`src/rtl/pa_pkg.sv`:
```
// pa_pkg: pipeline-stage payload types for the pa CPU.
//   if_stage_t : fetch -> decode beat (pc, 32-bit instruction word)
//   id_stage_t : decode -> execute payload, including operand-usage and
//                legality flags used by the hazard logic and execute
//   imm_sel_e  : which immediate format the decoder extracts
package pa_pkg;

  localparam int PA_XLEN = 32;

  typedef struct packed {
    logic [PA_XLEN-1:0] pc;
    logic [31:0]        instr;
  } if_stage_t;

  typedef struct packed {
    logic [PA_XLEN-1:0] pc;
    logic [PA_XLEN-1:0] imm;
    logic [4:0]         rs1;
    logic [4:0]         rs2;
    logic [4:0]         rd;
    logic [6:0]         opcode;
    logic [2:0]         funct3;
    logic [6:0]         funct7;
    logic               uses_rs1;
    logic               uses_rs2;
    logic               writes_rd;
    logic               illegal;
  } id_stage_t;

  typedef enum logic [2:0] {
    IMM_NONE,
    IMM_I,
    IMM_S,
    IMM_B,
    IMM_U,
    IMM_J
  } imm_sel_e;

endpackage

```
`src/rtl/riscv_pkg.sv`:
```
// riscv_pkg: base-ISA opcode constants and instruction-format views.
// The instr_u union overlays the R/I/S/U layouts on one 32-bit word so the
// decoder can pick fields by name. B and J immediates are scrambled across
// several fields and are assembled from raw bits instead.
package riscv_pkg;

  localparam logic [6:0] OPC_LUI    = 7'b0110111;
  localparam logic [6:0] OPC_AUIPC  = 7'b0010111;
  localparam logic [6:0] OPC_JAL    = 7'b1101111;
  localparam logic [6:0] OPC_JALR   = 7'b1100111;
  localparam logic [6:0] OPC_BRANCH = 7'b1100011;
  localparam logic [6:0] OPC_LOAD   = 7'b0000011;
  localparam logic [6:0] OPC_STORE  = 7'b0100011;
  localparam logic [6:0] OPC_IMM    = 7'b0010011;
  localparam logic [6:0] OPC_OP     = 7'b0110011;

  typedef struct packed {
    logic [6:0] funct7;
    logic [4:0] rs2;
    logic [4:0] rs1;
    logic [2:0] funct3;
    logic [4:0] rd;
    logic [6:0] opcode;
  } r_type_t;

  typedef struct packed {
    logic [11:0] imm;
    logic [4:0]  rs1;
    logic [2:0]  funct3;
    logic [4:0]  rd;
    logic [6:0]  opcode;
  } i_type_t;

  typedef struct packed {
    logic [6:0] imm_hi;
    logic [4:0] rs2;
    logic [4:0] rs1;
    logic [2:0] funct3;
    logic [4:0] imm_lo;
    logic [6:0] opcode;
  } s_type_t;

  typedef struct packed {
    logic [19:0] imm;
    logic [4:0]  rd;
    logic [6:0]  opcode;
  } u_type_t;

  typedef union packed {
    r_type_t     r;
    i_type_t     i;
    s_type_t     s;
    u_type_t     u;
    logic [31:0] raw;
  } instr_u;

endpackage

```
`src/rtl/id_fifo.sv`:
```
// id_fifo: synchronous FIFO with push/pop/flush and a combinational head.
// Ports:
//   clk_i, rst_i      clock, synchronous active-high reset
//   flush_i           empties the FIFO; a simultaneous push is dropped
//   push_i, data_i    write a beat (ignored while full)
//   pop_i, data_o     data_o is the current head; pop_i advances it
//   full_o, empty_o   status, both derived only from registered pointers
// Pointers carry one extra bit so full and empty are distinguishable.
// The head must be readable in the same cycle it is decoded, so storage is
// a small register array rather than registered-read RAM.
module id_fifo #(
  parameter int WIDTH = 64,
  parameter int DEPTH = 2
) (
  input  logic             clk_i,
  input  logic             rst_i,
  input  logic             flush_i,
  input  logic             push_i,
  input  logic [WIDTH-1:0] data_i,
  input  logic             pop_i,
  output logic [WIDTH-1:0] data_o,
  output logic             full_o,
  output logic             empty_o
);

  localparam int AW = $clog2(DEPTH);

  logic [WIDTH-1:0] mem_q [DEPTH];
  logic [AW:0]      wptr_q, wptr_d;
  logic [AW:0]      rptr_q, rptr_d;
  logic             do_push, do_pop;

  assign full_o  = (wptr_q[AW] != rptr_q[AW]) && (wptr_q[AW-1:0] == rptr_q[AW-1:0]);
  assign empty_o = (wptr_q == rptr_q);
  assign data_o  = mem_q[rptr_q[AW-1:0]];

  assign do_push = push_i && !full_o && !flush_i;
  assign do_pop  = pop_i && !empty_o && !flush_i;

  always_comb begin
    wptr_d = wptr_q;
    rptr_d = rptr_q;
    if (flush_i) begin
      wptr_d = '0;
      rptr_d = '0;
    end else begin
      if (do_push) wptr_d = wptr_q + (AW+1)'(1);
      if (do_pop)  rptr_d = rptr_q + (AW+1)'(1);
    end
  end

  always_ff @(posedge clk_i) begin
    if (rst_i) begin
      wptr_q <= '0;
      rptr_q <= '0;
    end else begin
      wptr_q <= wptr_d;
      rptr_q <= rptr_d;
    end
  end

  // Storage needs no reset: entries are only observed between push and pop.
  always_ff @(posedge clk_i) begin
    if (do_push && !rst_i) mem_q[wptr_q[AW-1:0]] <= data_i;
  end

endmodule

```
`src/rtl/id_decode_pipe.sv`:
```
// id_decode_pipe: buffered, registered instruction decode stage.
// Ports:
//   clk_i, rst_i                    clock, synchronous active-high reset
//   fetch_valid_i/fetch_ready_o     fetch handshake; fetch_i = {pc, instr}
//   decode_valid_o/decode_ready_i   execute handshake; decode_o = decoded op
//   flush_i                         drop everything buffered and the output
//   wb_valid_i, wb_rd_i             writeback releasing a busy register
// Build option: define ID_SCOREBOARD_EN to track busy destination registers
// and stall read-after-write hazards at the FIFO head. Without it the
// writeback ports are ignored and the stage never stalls.
module id_decode_pipe
  import riscv_pkg::*;
  import pa_pkg::*;
#(
  parameter int XLEN       = 32,
  parameter int FIFO_DEPTH = 2,
  parameter int NUM_REGS   = 32
) (
  input  logic                        clk_i,
  input  logic                        rst_i,
  input  logic                        fetch_valid_i,
  output logic                        fetch_ready_o,
  input  if_stage_t                   fetch_i,
  output logic                        decode_valid_o,
  input  logic                        decode_ready_i,
  output id_stage_t                   decode_o,
  input  logic                        flush_i,
  input  logic                        wb_valid_i,
  input  logic [$clog2(NUM_REGS)-1:0] wb_rd_i
);

  localparam int FIFO_W = $bits(if_stage_t);

  logic [FIFO_W-1:0] head_bits;
  if_stage_t         head;
  logic              fifo_full, fifo_empty;
  logic              load, stall;
  id_stage_t         dec;
  logic              valid_q, valid_d;
  id_stage_t         decode_q, decode_d;

  assign fetch_ready_o = !fifo_full;
  assign head          = head_bits;

  id_fifo #(.WIDTH(FIFO_W), .DEPTH(FIFO_DEPTH)) u_fifo (
    .clk_i   (clk_i),
    .rst_i   (rst_i),
    .flush_i (flush_i),
    .push_i  (fetch_valid_i),
    .data_i  (fetch_i),
    .pop_i   (load),
    .data_o  (head_bits),
    .full_o  (fifo_full),
    .empty_o (fifo_empty)
  );

  // Combinational decode of the FIFO head.
  always_comb begin
    instr_u            ins;
    imm_sel_e          sel;
    logic              legal, u1, u2, wr;
    logic [31:0]       imm32;
    logic [XLEN-1:0]   imm_x;
    ins   = head.instr;
    sel   = IMM_NONE;
    legal = 1'b1;
    u1    = 1'b0;
    u2    = 1'b0;
    wr    = 1'b0;
    if (ins.raw[1:0] != 2'b11) begin
      legal = 1'b0;
    end else begin
      case (ins.r.opcode)
        OPC_LUI, OPC_AUIPC: begin sel = IMM_U; wr = 1'b1; end
        OPC_JAL:            begin sel = IMM_J; wr = 1'b1; end
        OPC_JALR, OPC_LOAD, OPC_IMM: begin sel = IMM_I; u1 = 1'b1; wr = 1'b1; end
        OPC_STORE:          begin sel = IMM_S; u1 = 1'b1; u2 = 1'b1; end
        OPC_BRANCH:         begin sel = IMM_B; u1 = 1'b1; u2 = 1'b1; end
        OPC_OP:             begin u1 = 1'b1; u2 = 1'b1; wr = 1'b1; end
        default:            legal = 1'b0;
      endcase
    end
    case (sel)
      IMM_I:   imm32 = {{20{ins.raw[31]}}, ins.i.imm};
      IMM_S:   imm32 = {{20{ins.raw[31]}}, ins.s.imm_hi, ins.s.imm_lo};
      IMM_B:   imm32 = {{20{ins.raw[31]}}, ins.raw[7], ins.raw[30:25], ins.raw[11:8], 1'b0};
      IMM_U:   imm32 = {ins.u.imm, 12'h000};
      IMM_J:   imm32 = {{12{ins.raw[31]}}, ins.raw[19:12], ins.raw[20], ins.raw[30:21], 1'b0};
      default: imm32 = 32'h0;
    endcase
    // Every 32-bit form already carries instr[31] at bit 31; widen signed.
    imm_x = XLEN'($signed(imm32));

    dec           = '0;
    dec.pc        = head.pc;
    dec.rs1       = ins.r.rs1;
    dec.rs2       = ins.r.rs2;
    dec.rd        = ins.r.rd;
    dec.opcode    = ins.r.opcode;
    dec.funct3    = ins.r.funct3;
    dec.funct7    = ins.r.funct7;
    dec.illegal   = !legal;
    dec.imm       = legal ? PA_XLEN'(imm_x) : '0;
    dec.uses_rs1  = legal && u1;
    dec.uses_rs2  = legal && u2;
    dec.writes_rd = legal && wr && (ins.r.rd != 5'd0);
  end

`ifdef ID_SCOREBOARD_EN
  logic [NUM_REGS-1:0] busy_q, busy_d, clr_mask, busy_eff;

  // Bit 0 is tied low so x0 never stalls a reader.
  for (genvar gi = 0; gi < NUM_REGS; gi++) begin : g_busy
    if (gi == 0) begin : g_x0
      assign clr_mask[gi] = 1'b0;
      assign busy_d[gi]   = 1'b0;
    end else begin : g_xn
      logic set_bit;
      assign clr_mask[gi] = wb_valid_i && (wb_rd_i == ($clog2(NUM_REGS))'(gi));
      assign set_bit      = load && dec.writes_rd && (dec.rd == 5'(gi));
      // Set beats a same-cycle clear of the same register.
      assign busy_d[gi]   = set_bit || (busy_q[gi] && !clr_mask[gi]);
    end
  end

  // A writeback this cycle already releases its register for the head.
  assign busy_eff = busy_q & ~clr_mask;
  assign stall    = (dec.uses_rs1 && busy_eff[dec.rs1]) ||
                    (dec.uses_rs2 && busy_eff[dec.rs2]);

  always_ff @(posedge clk_i) begin
    if (rst_i) busy_q <= '0;
    else       busy_q <= busy_d;
  end
`else
  logic unused_wb;
  assign unused_wb = ^{wb_valid_i, wb_rd_i};
  assign stall     = 1'b0;
`endif

  // Head advances when the output slot is free or draining this cycle.
  assign load = !fifo_empty && (!valid_q || decode_ready_i) && !stall && !flush_i;

  always_comb begin
    valid_d  = valid_q;
    decode_d = decode_q;
    if (flush_i) begin
      valid_d = 1'b0;
    end else if (load) begin
      valid_d  = 1'b1;
      decode_d = dec;
    end else if (valid_q && decode_ready_i) begin
      valid_d = 1'b0;
    end
  end

  always_ff @(posedge clk_i) begin
    if (rst_i) begin
      valid_q  <= 1'b0;
      decode_q <= '0;
    end else begin
      valid_q  <= valid_d;
      decode_q <= decode_d;
    end
  end

  assign decode_valid_o = valid_q;
  assign decode_o       = decode_q;

endmodule

```
`config.mk`:
```
export PLATFORM = ihp-sg13g2
export DESIGN_NAME = id_decode_pipe
export DESIGN_NICKNAME = d
export VERILOG_FILES = /design/src/rtl/pa_pkg.sv /design/src/rtl/riscv_pkg.sv /design/src/rtl/id_fifo.sv /design/src/rtl/id_decode_pipe.sv
export SDC_FILE = /design/constraint.sdc
export NUM_CORES = 1
export LEC_CHECK = 0
export ABC_AREA = 1
export BUFFER_PORTS_ARGS = -buffer_cell sg13g2_buf_4
export CELL_PAD_IN_SITES_DETAIL_PLACEMENT = 0
export CELL_PAD_IN_SITES_GLOBAL_PLACEMENT = 1
export CORE_ASPECT_RATIO = 1.75
export CORE_MARGIN = 24
export CORE_UTILIZATION = 25
export CTS_BUF_LIST = sg13g2_buf_8
export DETAILED_ROUTE_END_ITERATION = 16
export PLACE_DENSITY = 0.55
export SYNTH_ARGS = -nofsm -noshare
export SYNTH_HDL_FRONTEND = slang
export SYNTH_SLANG_ARGS = --single-unit
```
`constraint.sdc`:
```
create_clock -name clk_i -period 1.76 [get_ports clk_i]
set_input_delay 0.176 -clock clk_i [delete_from_list [all_inputs] [get_ports clk_i]]
set_output_delay 0.176 -clock clk_i [all_outputs]
set_load 0.005 [all_outputs]
```
==> results of run 1 <==
worst reg2reg max path, delay by kind of cell (launching register included):
| kind | cells | stage delay [ns] |
|---|---|---|
| xor+xnor | 1 | 0.14 |
| compound gates | 3 | 0.34 |
| flops | 1 | 0.24 |
| buf+inv | 3 | 0.55 |
| simple gates | 2 | 0.15 |
kinds of logic after synthesis:
kind of cell	after synthesis
AOI/OAI and AO/OA	362
xor gates and xnor gates	2
buffers and inverters	174
DFF	234
muxes	9
other	1
and+or+nand+nor	314
metrics by stage:
step	area [sq um]	total power, W
final	24400	0.0121
after global routing	24400	0.0126
after CTS	24400	0.0123
after detailed placement	23400	0.00908
after global placement	23400	0.00906
after floorplan	20600	0.00867
cells in the final DEF (no fill, tap or decap):
master           instances
sg13g2_buf_4           178
sg13g2_inv_8             1
sg13g2_nor3_1            4
sg13g2_buf_2            16
sg13g2_buf_1           115
sg13g2_and2_1            1
sg13g2_buf_8            43
sg13g2_o21ai_1         187
sg13g2_nand2b_1          7
sg13g2_mux2_1            9
sg13g2_inv_1            94
sg13g2_and3_1            1
sg13g2_nor3_2            2
sg13g2_nand3b_1          1
sg13g2_inv_2             2
sg13g2_dfrbpq_1        234
sg13g2_nand2_2          12
sg13g2_nor2_2            5
sg13g2_inv_4             2
sg13g2_a21oi_1         141
sg13g2_nand4_1           2
sg13g2_nor2b_2           2
sg13g2_tiehi           234
sg13g2_xnor2_1           2
sg13g2_nor2b_1          42
sg13g2_nor2_1           41
sg13g2_a22oi_1          23
sg13g2_nand3_1           6
sg13g2_nand2_1         188
sg13g2_a21oi_2          11
registers in the layout, indices dropped and copies added (netlist names), named ones only:
signal          count
decode_o          100
decode_valid_o      1
u_fifo.rptr_q       2
u_fifo.wptr_q       2
u_fifo.mem_q      128
worst paths after layout:
kind / from / endpoint / slack [ns] / depth (start not counted)
min reg2reg: u_fifo.mem_q[0][54]$_DFFE_PP_ / u_fifo.mem_q[0][54]$_DFFE_PP_ / 0.29 / 2
min: fetch_i[55] / u_fifo.mem_q[1][55]$_DFFE_PP_ / 0.07 / 3
max reg2reg: u_fifo.rptr_q[0]$_SDFFE_PP0P_ / decode_o[48]$_SDFFE_PP0P_ / 0.21 / 9
max: u_fifo.rptr_q[0]$_SDFFE_PP0P_ / decode_o[48]$_SDFFE_PP0P_ / 0.21 / 9
power by group:
group / total (W) / internal [W] / switching (W)
Sequential: 0.00804 / 0.00787 / 0.000168
Clock: 0.00316 / 0.00173 / 0.00143
Combinational: 0.000950 / 0.000424 / 0.000525
layer usage:
layer	GRT usage (%)	routed length (microns)	part of all wire, %
Metal3	8.62	19100	42
Metal4	0	93	0.20
Metal2	15.1	26300	58
Metal5	0	0	0
layout make-up:
| class | count | share of cell area (%) |
|---|---|---|
| clock buffers | 41 | 3.97 |
| flip-flops and latches | 234 | 47.0 |
| multi-input cells | 687 | 24.9 |
| clock inverters | 3 | 0.0893 |
| inverters | 96 | 2.23 |
| tie cells | 234 | 6.97 |
| repair buffers | 311 | 14.8 |
what timing repair did:
action,4_1_cts,5_1_grt
hold buffers,0,0
setup buffers,0,1
setup endpoints to repair,0,1
==> impl_results.rst, run 1 <==
.. list-table::
   :header-rows: 1

   * - Metric
     - Value
   * - Run status
     - finished clean
   * - Most instantiated flip-flop cell in the synthesis netlist
     - sg13g2_dfrbpq_1
   * - Die Span X
     - 256 microns
   * - Multi-input gate area
     - 6070 sq um
   * - Final worst setup slack
     - 0.211 ns
   * - Die Ht
     - 412 microns
   * - Number of fill cells in the layout
     - 4,992
   * - Compound-Gate Fraction of Synth Area
     - 17.9%
   * - Nature of the critical path endpoint
     - flop
   * - Setup repair after global routing missed its margin
     - false
   * - Proportion of netlist area held by the largest area contributor
     - 60.5%
   * - Headroom to the max-slew limit
     - 85.8%
   * - Fraction of final layout cells sized beyond drive strength 1
     - 17.1%
   * - Root cell of the clock tree
     - sg13g2_buf_8
   * - Placed cell count
     - 1,561
   * - Leading cell types by total area after synthesis
     - sg13g2_dfrbpq_1 (60%), sg13g2_o21ai_1 (8.9%), sg13g2_nand2_1 (7.2%)
   * - Final RePlAce weighted congestion
     - 0.533
   * - H-tree depth reported by CTS
     - 3
   * - Combined area of all synthesized cells
     - 19,000 sq um
   * - Distinct cell type count after synthesis
     - 31
   * - Number of standard cells in the final layout excluding fillers
     - 1,606
   * - Cells after synthesis
     - 1,096
   * - Via count of the routed design
     - 8,326
   * - Finished Core Util
     - 32.7%
   * - Delay contributed by the slowest stage of the critical path
     - 0.24 ns
   * - Commonest cells in the synthesized netlist
     - sg13g2_dfrbpq_1 (234), sg13g2_nand2_1 (188), sg13g2_o21ai_1 (187)
   * - Antenna violation net count after detailed routing
     - 0
   * - Clock tree from TritonCTS
     - done
   * - FF+latch area
     - 11,500 sq um
   * - Largest family of logic cells by synthesized area
     - compound AO/OA/AOI/OAI gates
   * - Maximum fanout along the worst path
     - 8
   * - Clock Skews
     - 0.0132 ns
   * - Most frequent cell after synthesis
     - sg13g2_dfrbpq_1
   * - Final Hold Violating Endpoints
     - 0
   * - Sequential area share after synthesis
     - 60.5%
   * - Data arrival time of the critical path
     - 1.71 ns
   * - Final routed DRC violation total
     - 0
   * - Setup CP Type
     - flop to flop
   * - Port buffer count
     - 170
   * - Synthesized flop and latch total
     - 234
   * - Worst voltage drop across the vdd grid
     - 8.89 mV
   * - Post-synth top area cell
     - sg13g2_dfrbpq_1
   * - Xor and xnor area share after synthesis
     - 0.153%
   * - Critical path launch point type
     - flop
   * - WP buf/inv
     - 3
   * - Largest net degree at the start of global routing
     - 9
   * - Shortest period the worst path allows
     - 1.55 ns
   * - Number of nets in the layout
     - 1,678
   * - Detailed-route vias per instance
     - 5.18
   * - N_taps
     - 0
   * - Drt total wl
     - 45,500 microns
   * - Number of clock sinks
     - 234
   * - Power per unit of standard cell area
     - 498 nW/um^2
   * - Post-synthesis to final-layout area growth
     - 28.6%
   * - Min-delay worst type
     - input port to flop
   * - Largest delay share family, worst path
     - buffers and inverters
   * - Worst hold-check slack
     - 0.0702 ns
   * - Wire length of the first global-routing pass
     - 67,400 microns
   * - Final worst-path cycle share
     - 88.0%
   * - Cell type of the slowest stage on the worst timing path
     - sg13g2_dfrbpq_1
   * - Max-fanout violation count
     - 0
   * - Worst slack after detailed placement
     - 0.201 ns
   * - Antenna diodes
     - 0
   * - Initial DRC Count
     - 266
   * - Clock latency on the worst-skew pair
     - 0.30 ns
   * - Clock-pin slew on the worst setup and hold paths
     - 0.03 ns
   * - GRT Residual Overflow
     - 0
   * - Top-Level Pins
     - 177
   * - Total Negative Setup Slacks
     - 0 ns
   * - Maxcap violations
     - 0
   * - Area of the core region
     - 74,600 sq um
   * - Post-detail-place hpwl
     - 37,100 microns
   * - Number of global-route vias before repair
     - 8,918
   * - Leakage
     - 3250 nW
   * - Total of warnings raised by yosys
     - 1
   * - Effective utilization at floorplan
     - 25.4%
   * - Pins Over Slew Limit
     - 0
   * - Global-route usage over all layers
     - 5.77%
   * - Final routed wire length divided by cell count
     - 28.3 microns
   * - Max Freq
     - 645 MHz
   * - Number of antenna violations at the first check in global routing
     - 0
   * - Required time worst endpoint
     - 1.92 ns
   * - Number of CTS-inserted buffers
     - 39
   * - Multiplexer share of the synthesized area
     - 0.861%
   * - Std cell rows
     - 95
   * - Basic-gate share of the synthesized area counting and, or, nand and nor cells
     - 13.2%
   * - Average cell area after synthesis
     - 17.3 sq um
   * - Gates resized, CTS repair
     - 0
   * - Slew at the pin closest to its max-slew limit
     - 0.355 ns
   * - Final setup violating endpoints
     - 0
   * - Ordered list of cells on the worst path
     - xnor2_1, nand2_1, nand2_1, buf_4, buf_1, buf_1, a21oi_1, a22oi_1, a21oi_1
   * - Area of the die
     - 106,000 sq um
   * - First-pass iteration count of the detailed router
     - 4
   * - Maximum root-to-sink buffer count
     - 3
Note: power is estimated with default switching activity, not from simulation.
==> inputs of run 2 (changes only) <==
Settings changed: MAX_ROUTING_LAYER set to Metal4.
Clock period 1.76 ns to 1.9 ns, I/O delays scaled along.
==> run 2 against run 1 <==
  * Core utilization fell by 0.16 points
  * Fmax fell by 7.6%
  * Power shrank 6.7%
  * Worst setup slack gained 0.012 ns
  * Combinational power shrank 7.2%
  * Cell count is 1.0% lower
  * Non-clock buffer count is 16 lower
  * Critical path type unchanged
  * Largest power group unchanged
==> impl_results.rst, run 2 (synthesis results as in run 1) <==
.. list-table::
   :header-rows: 1

   * - Metric
     - Value
   * - Root cell of the clock tree
     - sg13g2_buf_8
   * - Ordered list of cells on the worst path
     - buf_1, nand2_2, nand2_2, nand3_1, nor2_1, nand2_2, nand2_2, inv_4, nand2_2, nand2_2, buf_2, a21oi_2
   * - Cts-stage hold buffer count
     - 0 (unchanged)
   * - Clock-pin slew on the worst setup and hold paths
     - 0.03 ns (about the same)
   * - Post-detailed-placement cell area
     - 23,200 sq um (-0.57%)
   * - Initial DRC Count
     - 300 (+13%)
   * - Global-route usage over all layers
     - 7.81% (+2.0 points)
   * - Effective utilization at floorplan
     - 25.4% (unchanged)
   * - Final RePlAce weighted congestion
     - 0.672 (+26%)
   * - Via count of the routed design
     - 8,296 (-0.36%)
   * - Top-Level Pins
     - 177 (unchanged)
   * - Maxcap violations
     - 0 (unchanged)
   * - Setup CP Type
     - flop to flop
   * - Slew at the pin closest to its max-slew limit
     - 0.364 ns (+0.00911 ns)
   * - Required time worst endpoint
     - 2.07 ns (+0.15 ns)
   * - Setup repair after global routing missed its margin
     - false
   * - Fraction of final layout cells sized beyond drive strength 1
     - 17.1% (+0.057 points)
   * - Worst voltage drop across the vdd grid
     - 9.28 mV (+4.4%)
   * - Headroom to the max-slew limit
     - 85.5% (-0.36 points)
   * - Number of CTS-inserted buffers
     - 39 (unchanged)
   * - Maximum fanout along the worst path
     - 7 (-1)
   * - Clock tree from TritonCTS
     - done
   * - Area of the core region
     - 74,600 sq um (unchanged)
   * - Final setup violating endpoints
     - 0 (unchanged)
   * - Total Negative Setup Slacks
     - 0 ns (unchanged)
   * - Area of the die
     - 106,000 sq um (unchanged)
   * - First-pass iteration count of the detailed router
     - 4 (unchanged)
   * - Gates resized, CTS repair
     - 0 (unchanged)
   * - Critical path launch point type
     - flop
   * - Number of flip-flops in the largest register
     - 128 (unchanged)
   * - Number of nets in the layout
     - 1,662 (-0.95%)
   * - Pins Over Slew Limit
     - 0 (unchanged)
   * - N_taps
     - 0 (unchanged)
   * - Most frequent cell on the critical path
     - sg13g2_nand2_2
   * - Worst-case reg-to-reg path depth
     - 12 (+3)
   * - Most frequent cells in the layout
     - sg13g2_dfrbpq_1 (234), sg13g2_tiehi (234), sg13g2_nand2_1 (188), sg13g2_o21ai_1 (187), sg13g2_buf_4 (173)
   * - Worst hold-check slack
     - 0.0732 ns (+0.00300 ns)
   * - Final Hold Violating Endpoints
     - 0 (unchanged)
   * - Antenna violation net count after detailed routing
     - 0 (unchanged)
   * - Max-fanout violation count
     - 0 (unchanged)
   * - Number of clock sinks
     - 234 (unchanged)
   * - GRT Residual Overflow
     - 0 (unchanged)
   * - Leakage
     - 3260 nW (+0.20%)
   * - Largest net degree at the start of global routing
     - 9 (unchanged)
   * - Final worst-path cycle share
     - 88.3% (+0.25 points)
   * - Post-detail-place hpwl
     - 36,400 microns (-1.9%)
   * - Data arrival time of the critical path
     - 1.84 ns (+0.13 ns)
   * - Shortest period the worst path allows
     - 1.68 ns (+0.128 ns)
   * - H-tree depth reported by CTS
     - 3 (unchanged)
   * - Die Ht
     - 412 microns (unchanged)
   * - Die Span X
     - 256 microns (unchanged)
   * - Maximum root-to-sink buffer count
     - 3 (unchanged)
   * - Number of global-route vias before repair
     - 8,824 (-1.1%)
   * - Run status
     - finished clean
   * - Delay contributed by the slowest stage of the critical path
     - 0.22 ns (-0.02 ns)
   * - Capturing instance or port of the critical path
     - decode_o[66]$_SDFFE_PP0P_
   * - Final routed wire length divided by cell count
     - 28.2 microns (-0.60%)
   * - Worst slack after detailed placement
     - 0.226 ns (+0.0254 ns)
   * - Number of antenna violations at the first check in global routing
     - 0 (unchanged)
   * - Drt total wl
     - 44,800 microns (-1.6%)
   * - Reg-to-reg endpoint
     - decode_o[66]$_SDFFE_PP0P_
   * - R2R Setup Slk
     - 0.22 ns (about the same)
   * - Final routed DRC violation total
     - 0 (unchanged)
   * - Metal4 routed wirelength
     - 307 microns (+230%)
   * - Cell type of the slowest stage on the worst timing path
     - sg13g2_dfrbpq_1
   * - Post-CTS Setup Bufs
     - 0 (unchanged)
   * - Total Metal3 wirelength after detailed routing
     - 19,600 microns (+2.5%)
   * - Final worst setup slack
     - 0.223 ns (+0.0120 ns)
   * - Port buffer count
     - 170 (unchanged)
   * - Std cell rows
     - 95 (unchanged)
   * - Finished Core Util
     - 32.5% (-0.16 points)
   * - Clock latency on the worst-skew pair
     - 0.30 ns (about the same)
   * - Max Freq
     - 596 MHz (-7.6%)
   * - Post-synthesis to final-layout area growth
     - 28.0%
   * - Metal2 layer wirelength in the final routing
     - 24,900 microns (-5.4%)
   * - Min-delay worst type
     - input port to flop
   * - Nature of the critical path endpoint
     - flop
   * - Hold Startpoint
     - rst_i
   * - Power per unit of standard cell area
     - 467 nW/um^2 (-6.3%)
   * - Clock Skews
     - 0.0132 ns (-0.00000360 ns)
   * - Detailed-route vias per instance
     - 5.22 (+0.64%)
   * - Wire length of the first global-routing pass
     - 65,900 microns (-2.2%)
   * - Non-Filler Cell Area, Final
     - 24,300 sq um (-0.48%)
## run 2: cell types whose count changed in the layout (fill, tap and decap cells not counted)
cell              before  now
sg13g2_buf_1         115  102
sg13g2_antennanp       0    1
sg13g2_inv_4           2    1
sg13g2_buf_2          16   18
sg13g2_buf_8          43   45
sg13g2_buf_4         178  173
sg13g2_inv_1          94   92
## run 2: worst min-delay path by stage
stage               cells after the start  slack (ns)                       endpoint
floorplan                               2        0.27  u_fifo.mem_q[0][24]$_DFFE_PP_
global placement                        2        0.28  u_fifo.mem_q[0][52]$_DFFE_PP_
detailed placement                      2        0.28  u_fifo.mem_q[0][54]$_DFFE_PP_
CTS                                     2        0.03      decode_o[46]$_SDFFE_PP0P_
global route                            2        0.02      decode_o[46]$_SDFFE_PP0P_
finish                                  2        0.07      decode_o[46]$_SDFFE_PP0P_
## run 2: worst max-delay path, delay by kind of cell, from the launching register on
family,cells,cell delay [ns]
AOI/OAI and AO/OA,1,0.07
buffers and inverters,3,0.40
DFF,1,0.22
and+or+nand+nor,8,0.86
## run 2: power breakdown
group          internal (W)  switching, W  total [W]
sequential          0.00729      0.000157    0.00744
combinational      0.000392      0.000490   0.000882
clock               0.00167       0.00133    0.00300
total               0.00935       0.00198     0.0113
## run 2: metal layers
layer   track usage [%]  part of all wire (%)
Metal5                -                     0
Metal2             14.4                    56
Metal4                0                  0.69
Metal3             8.79                    44
## run 2: final cells by class
class,count,area (sq um)
Antenna cell,1,5.44
Clock buffer,43,1010
Fill cell,4981,50400
Inverter,96,544
Multi-Input combinational cell,687,6070
Sequential cell,234,11500
Tie cell,234,1700
Timing Repair Buffer,295,3460
## run 2: through the flow
stage,cells,power (W)
global placement,1546,0.00839
floorplan,1329,0.00803
global route,1589,0.0118
finish,1590,0.0113
CTS,1589,0.0114
detailed placement,1546,0.00841
==> inputs of run 3 (changes only) <==
Settings changed: RECOVER_POWER set to 25.
==> run 3 against run 2 <==
  * Clock power about the same
  * Global-route usage unchanged
  * Core utilization is 0.16 points lower
  * Routed wire length barely moved
  * First-iteration DRC count grew 10%
  * Critical path depth unchanged
  * Critical endpoint unchanged
  * Largest power group unchanged
==> impl_results.rst, run 3 (synthesis results as in run 1) <==
.. list-table::
   :header-rows: 1

   * - Metric
     - Value
   * - Max Freq
     - 600 MHz (+0.68%)
   * - Final routed DRC violation total
     - 0 (unchanged)
   * - Final worst-path cycle share
     - 87.7% (-0.60 points)
   * - Effective utilization at floorplan
     - 25.4% (unchanged)
   * - Clock-pin slew on the worst setup and hold paths
     - 0.03 ns (about the same)
   * - Die Ht
     - 412 microns (unchanged)
   * - Reg-to-reg endpoint
     - decode_o[66]$_SDFFE_PP0P_
   * - Shortest period the worst path allows
     - 1.67 ns (-0.0113 ns)
   * - Hold Startpoint
     - rst_i
   * - Maximum root-to-sink buffer count
     - 3 (unchanged)
   * - Overall power of the completed layout
     - 0.0113 W (-0.14%)
   * - Gates resized, CTS repair
     - 0 (unchanged)
   * - Detailed-route vias per instance
     - 5.24 (+0.42%)
   * - Die Span X
     - 256 microns (unchanged)
   * - Worst slack after detailed placement
     - 0.226 ns (unchanged)
   * - R2R Setup Slk
     - 0.23 ns (about the same)
   * - Worst hold path cell count
     - 2 (unchanged)
   * - Net switching power figure
     - 0.00197 W (-0.28%)
   * - Setup CP Type
     - flop to flop
   * - Slew at the pin closest to its max-slew limit
     - 0.371 ns (+0.00688 ns)
   * - Area of the core region
     - 74,600 sq um (unchanged)
   * - WP buf/inv
     - 3 (unchanged)
   * - Most frequent cells in the layout
     - sg13g2_dfrbpq_1 (234), sg13g2_tiehi (234), sg13g2_nand2_1 (188), sg13g2_o21ai_1 (187), sg13g2_a21oi_1 (141)
   * - Cell type of the slowest stage on the worst timing path
     - sg13g2_dfrbpq_1
   * - Required time worst endpoint
     - 2.07 ns (about the same)
   * - Area of the die
     - 106,000 sq um (unchanged)
   * - Clk pwr share
     - 26.5% (about the same)
   * - Wire length of the first global-routing pass
     - 65,900 microns (unchanged)
   * - H-tree depth reported by CTS
     - 3 (unchanged)
   * - Largest delay share family, worst path
     - simple AND/OR/NAND/NOR gates
   * - Global-route usage over all layers
     - 7.81% (unchanged)
   * - Final routed wire length divided by cell count
     - 28.2 microns (about the same)
   * - Switching power share of the total
     - 17.4% (-0.025 points)
   * - Root cell of the clock tree
     - sg13g2_buf_8
   * - Final worst setup slack
     - 0.234 ns (+0.0113 ns)
   * - Worst-case reg-to-reg path depth
     - 12 (unchanged)
   * - Fraction of final layout cells sized beyond drive strength 1
     - 11.8% (-5.3 points)
   * - Drt total wl
     - 44,800 microns (about the same)
   * - Via count of the routed design
     - 8,331 (+0.42%)
   * - Leakage
     - 3250 nW (-0.29%)
   * - Setup repair after global routing missed its margin
     - false
   * - Max-fanout violation count
     - 0 (unchanged)
   * - Total Negative Setup Slacks
     - 0 ns (unchanged)
   * - Largest net degree at the start of global routing
     - 9 (unchanged)
   * - Cts-stage hold buffer count
     - 0 (unchanged)
   * - Clock tree from TritonCTS
     - done
   * - Worst-case hold path end point
     - decode_o[46]$_SDFFE_PP0P_
   * - Port buffer count
     - 170 (unchanged)
   * - Data arrival time of the critical path
     - 1.83 ns (about the same)
   * - Maxcap violations
     - 0 (unchanged)
   * - Fraction of power consumed by sequential logic
     - 65.8% (about the same)
   * - Internal power
     - 0.00934 W (-0.11%)
   * - Post-synthesis to final-layout area growth
     - 27.4%
   * - Number of clock sinks
     - 234 (unchanged)
   * - N_taps
     - 0 (unchanged)
   * - Headroom to the max-slew limit
     - 85.2% (-0.27 points)
   * - Final setup violating endpoints
     - 0 (unchanged)
   * - Final Hold Violating Endpoints
     - 0 (unchanged)
   * - Top-Level Pins
     - 177 (unchanged)
   * - Number of CTS-inserted buffers
     - 39 (unchanged)
   * - Std cell rows
     - 95 (unchanged)
   * - Min-delay worst type
     - input port to flop
   * - Most frequent cell on the critical path
     - sg13g2_nand2_2
   * - Post-detail-place hpwl
     - 36,400 microns (unchanged)
   * - Worst voltage drop across the vdd grid
     - 9.28 mV (about the same)
   * - First-pass iteration count of the detailed router
     - 4 (unchanged)
   * - Pins Over Slew Limit
     - 0 (unchanged)
   * - Number of antenna violations at the first check in global routing
     - 0 (unchanged)
   * - Logic pwr share
     - 7.7% (about the same)
   * - Final RePlAce weighted congestion
     - 0.672 (unchanged)
   * - Number of nets in the layout
     - 1,662 (unchanged)
   * - Non-Filler Cell Area, Final
     - 24,100 sq um (-0.48%)
   * - Number of flip-flops in the largest register
     - 128 (unchanged)
   * - Ordered list of cells on the worst path
     - buf_1, nand2_2, nand2_2, nand3_1, nor2_1, nand2_2, nand2_2, inv_4, nand2_2, nand2_2, buf_2, a21oi_2
   * - Maximum fanout along the worst path
     - 7 (unchanged)
   * - Post-CTS Setup Bufs
     - 0 (unchanged)
   * - Initial DRC Count
     - 330 (+10%)
   * - Critical path launch point type
     - flop
   * - Run status
     - finished clean
   * - Number of global-route vias before repair
     - 8,824 (unchanged)
   * - Nature of the critical path endpoint
     - flop
   * - GRT Residual Overflow
     - 0 (unchanged)
   * - Clock latency on the worst-skew pair
     - 0.29 ns (about the same)
   * - Post-detailed-placement cell area
     - 23,200 sq um (unchanged)
   * - Power per unit of standard cell area
     - 469 nW/um^2 (+0.34%)
   * - Delay contributed by the slowest stage of the critical path
     - 0.22 ns (about the same)
   * - Clock Skews
     - 0.0121 ns (-0.00108 ns)
   * - Antenna violation net count after detailed routing
     - 0 (unchanged)
## run 3: changes by cell type in the layout (fill, tap and decap cells not counted)
cell                  delta
sg13g2_dlygate4sd2_1    +68
sg13g2_buf_4            -84
sg13g2_buf_1            +16
## run 3: final cells by class
type                       instances  area [sq um]
sequential                       234         11500
antenna                            1          5.44
clock buffer                      43          1010
fill                            4991         50500
tie                              234          1700
inverter                          96           544
multi-input combinational        687          6070
timing repair buffer             295          3350
## run 3: stage by stage
step           cells  util, %  hold WS, ns
6_report        1590     32.4       0.0727
5_1_grt         1589     32.3       0.0241
4_1_cts         1589     32.5       0.0287
2_1_floorplan   1329        -        0.265
3_5_place_dp    1546     31.1        0.279
3_3_place_gp    1546     31.1        0.276
## run 3: routing by layer
metal / share of wire (%) / global-route usage, % / vias up / routed length [microns]
Metal5: 0 / - / - / 0
Metal1: - / - / 4553 / -
Metal2: 55 / 14.4 / 3713 / 24700
Metal4: 1.4 / 0 / 0 / 642
Metal3: 43 / 8.79 / 65 / 19500
## run 3: power groups by stage
stage          clock [W]  combinational, W  sequential [W]
3_3_place_gp           0          0.000883         0.00751
5_1_grt          0.00329           0.00100         0.00748
2_1_floorplan          0          0.000570         0.00746
6_report         0.00300          0.000870         0.00744
4_1_cts          0.00310          0.000895         0.00745
3_5_place_dp           0          0.000891         0.00752
## run 3: how the worst max path moves through the flow
stage / start / to / slack, ns / depth (start not counted)
after floorplan: flop / decode_o[61]$_SDFFE_PP0P_ / 0.63 / 12
after global placement: flop / decode_o[66]$_SDFFE_PP0P_ / 0.24 / 12
after detailed placement: flop / decode_o[66]$_SDFFE_PP0P_ / 0.23 / 12
after CTS: flop / decode_o[65]$_SDFFE_PP0P_ / 0.23 / 12
after global routing: flop / decode_o[65]$_SDFFE_PP0P_ / 0.04 / 12
final: flop / decode_o[66]$_SDFFE_PP0P_ / 0.23 / 12
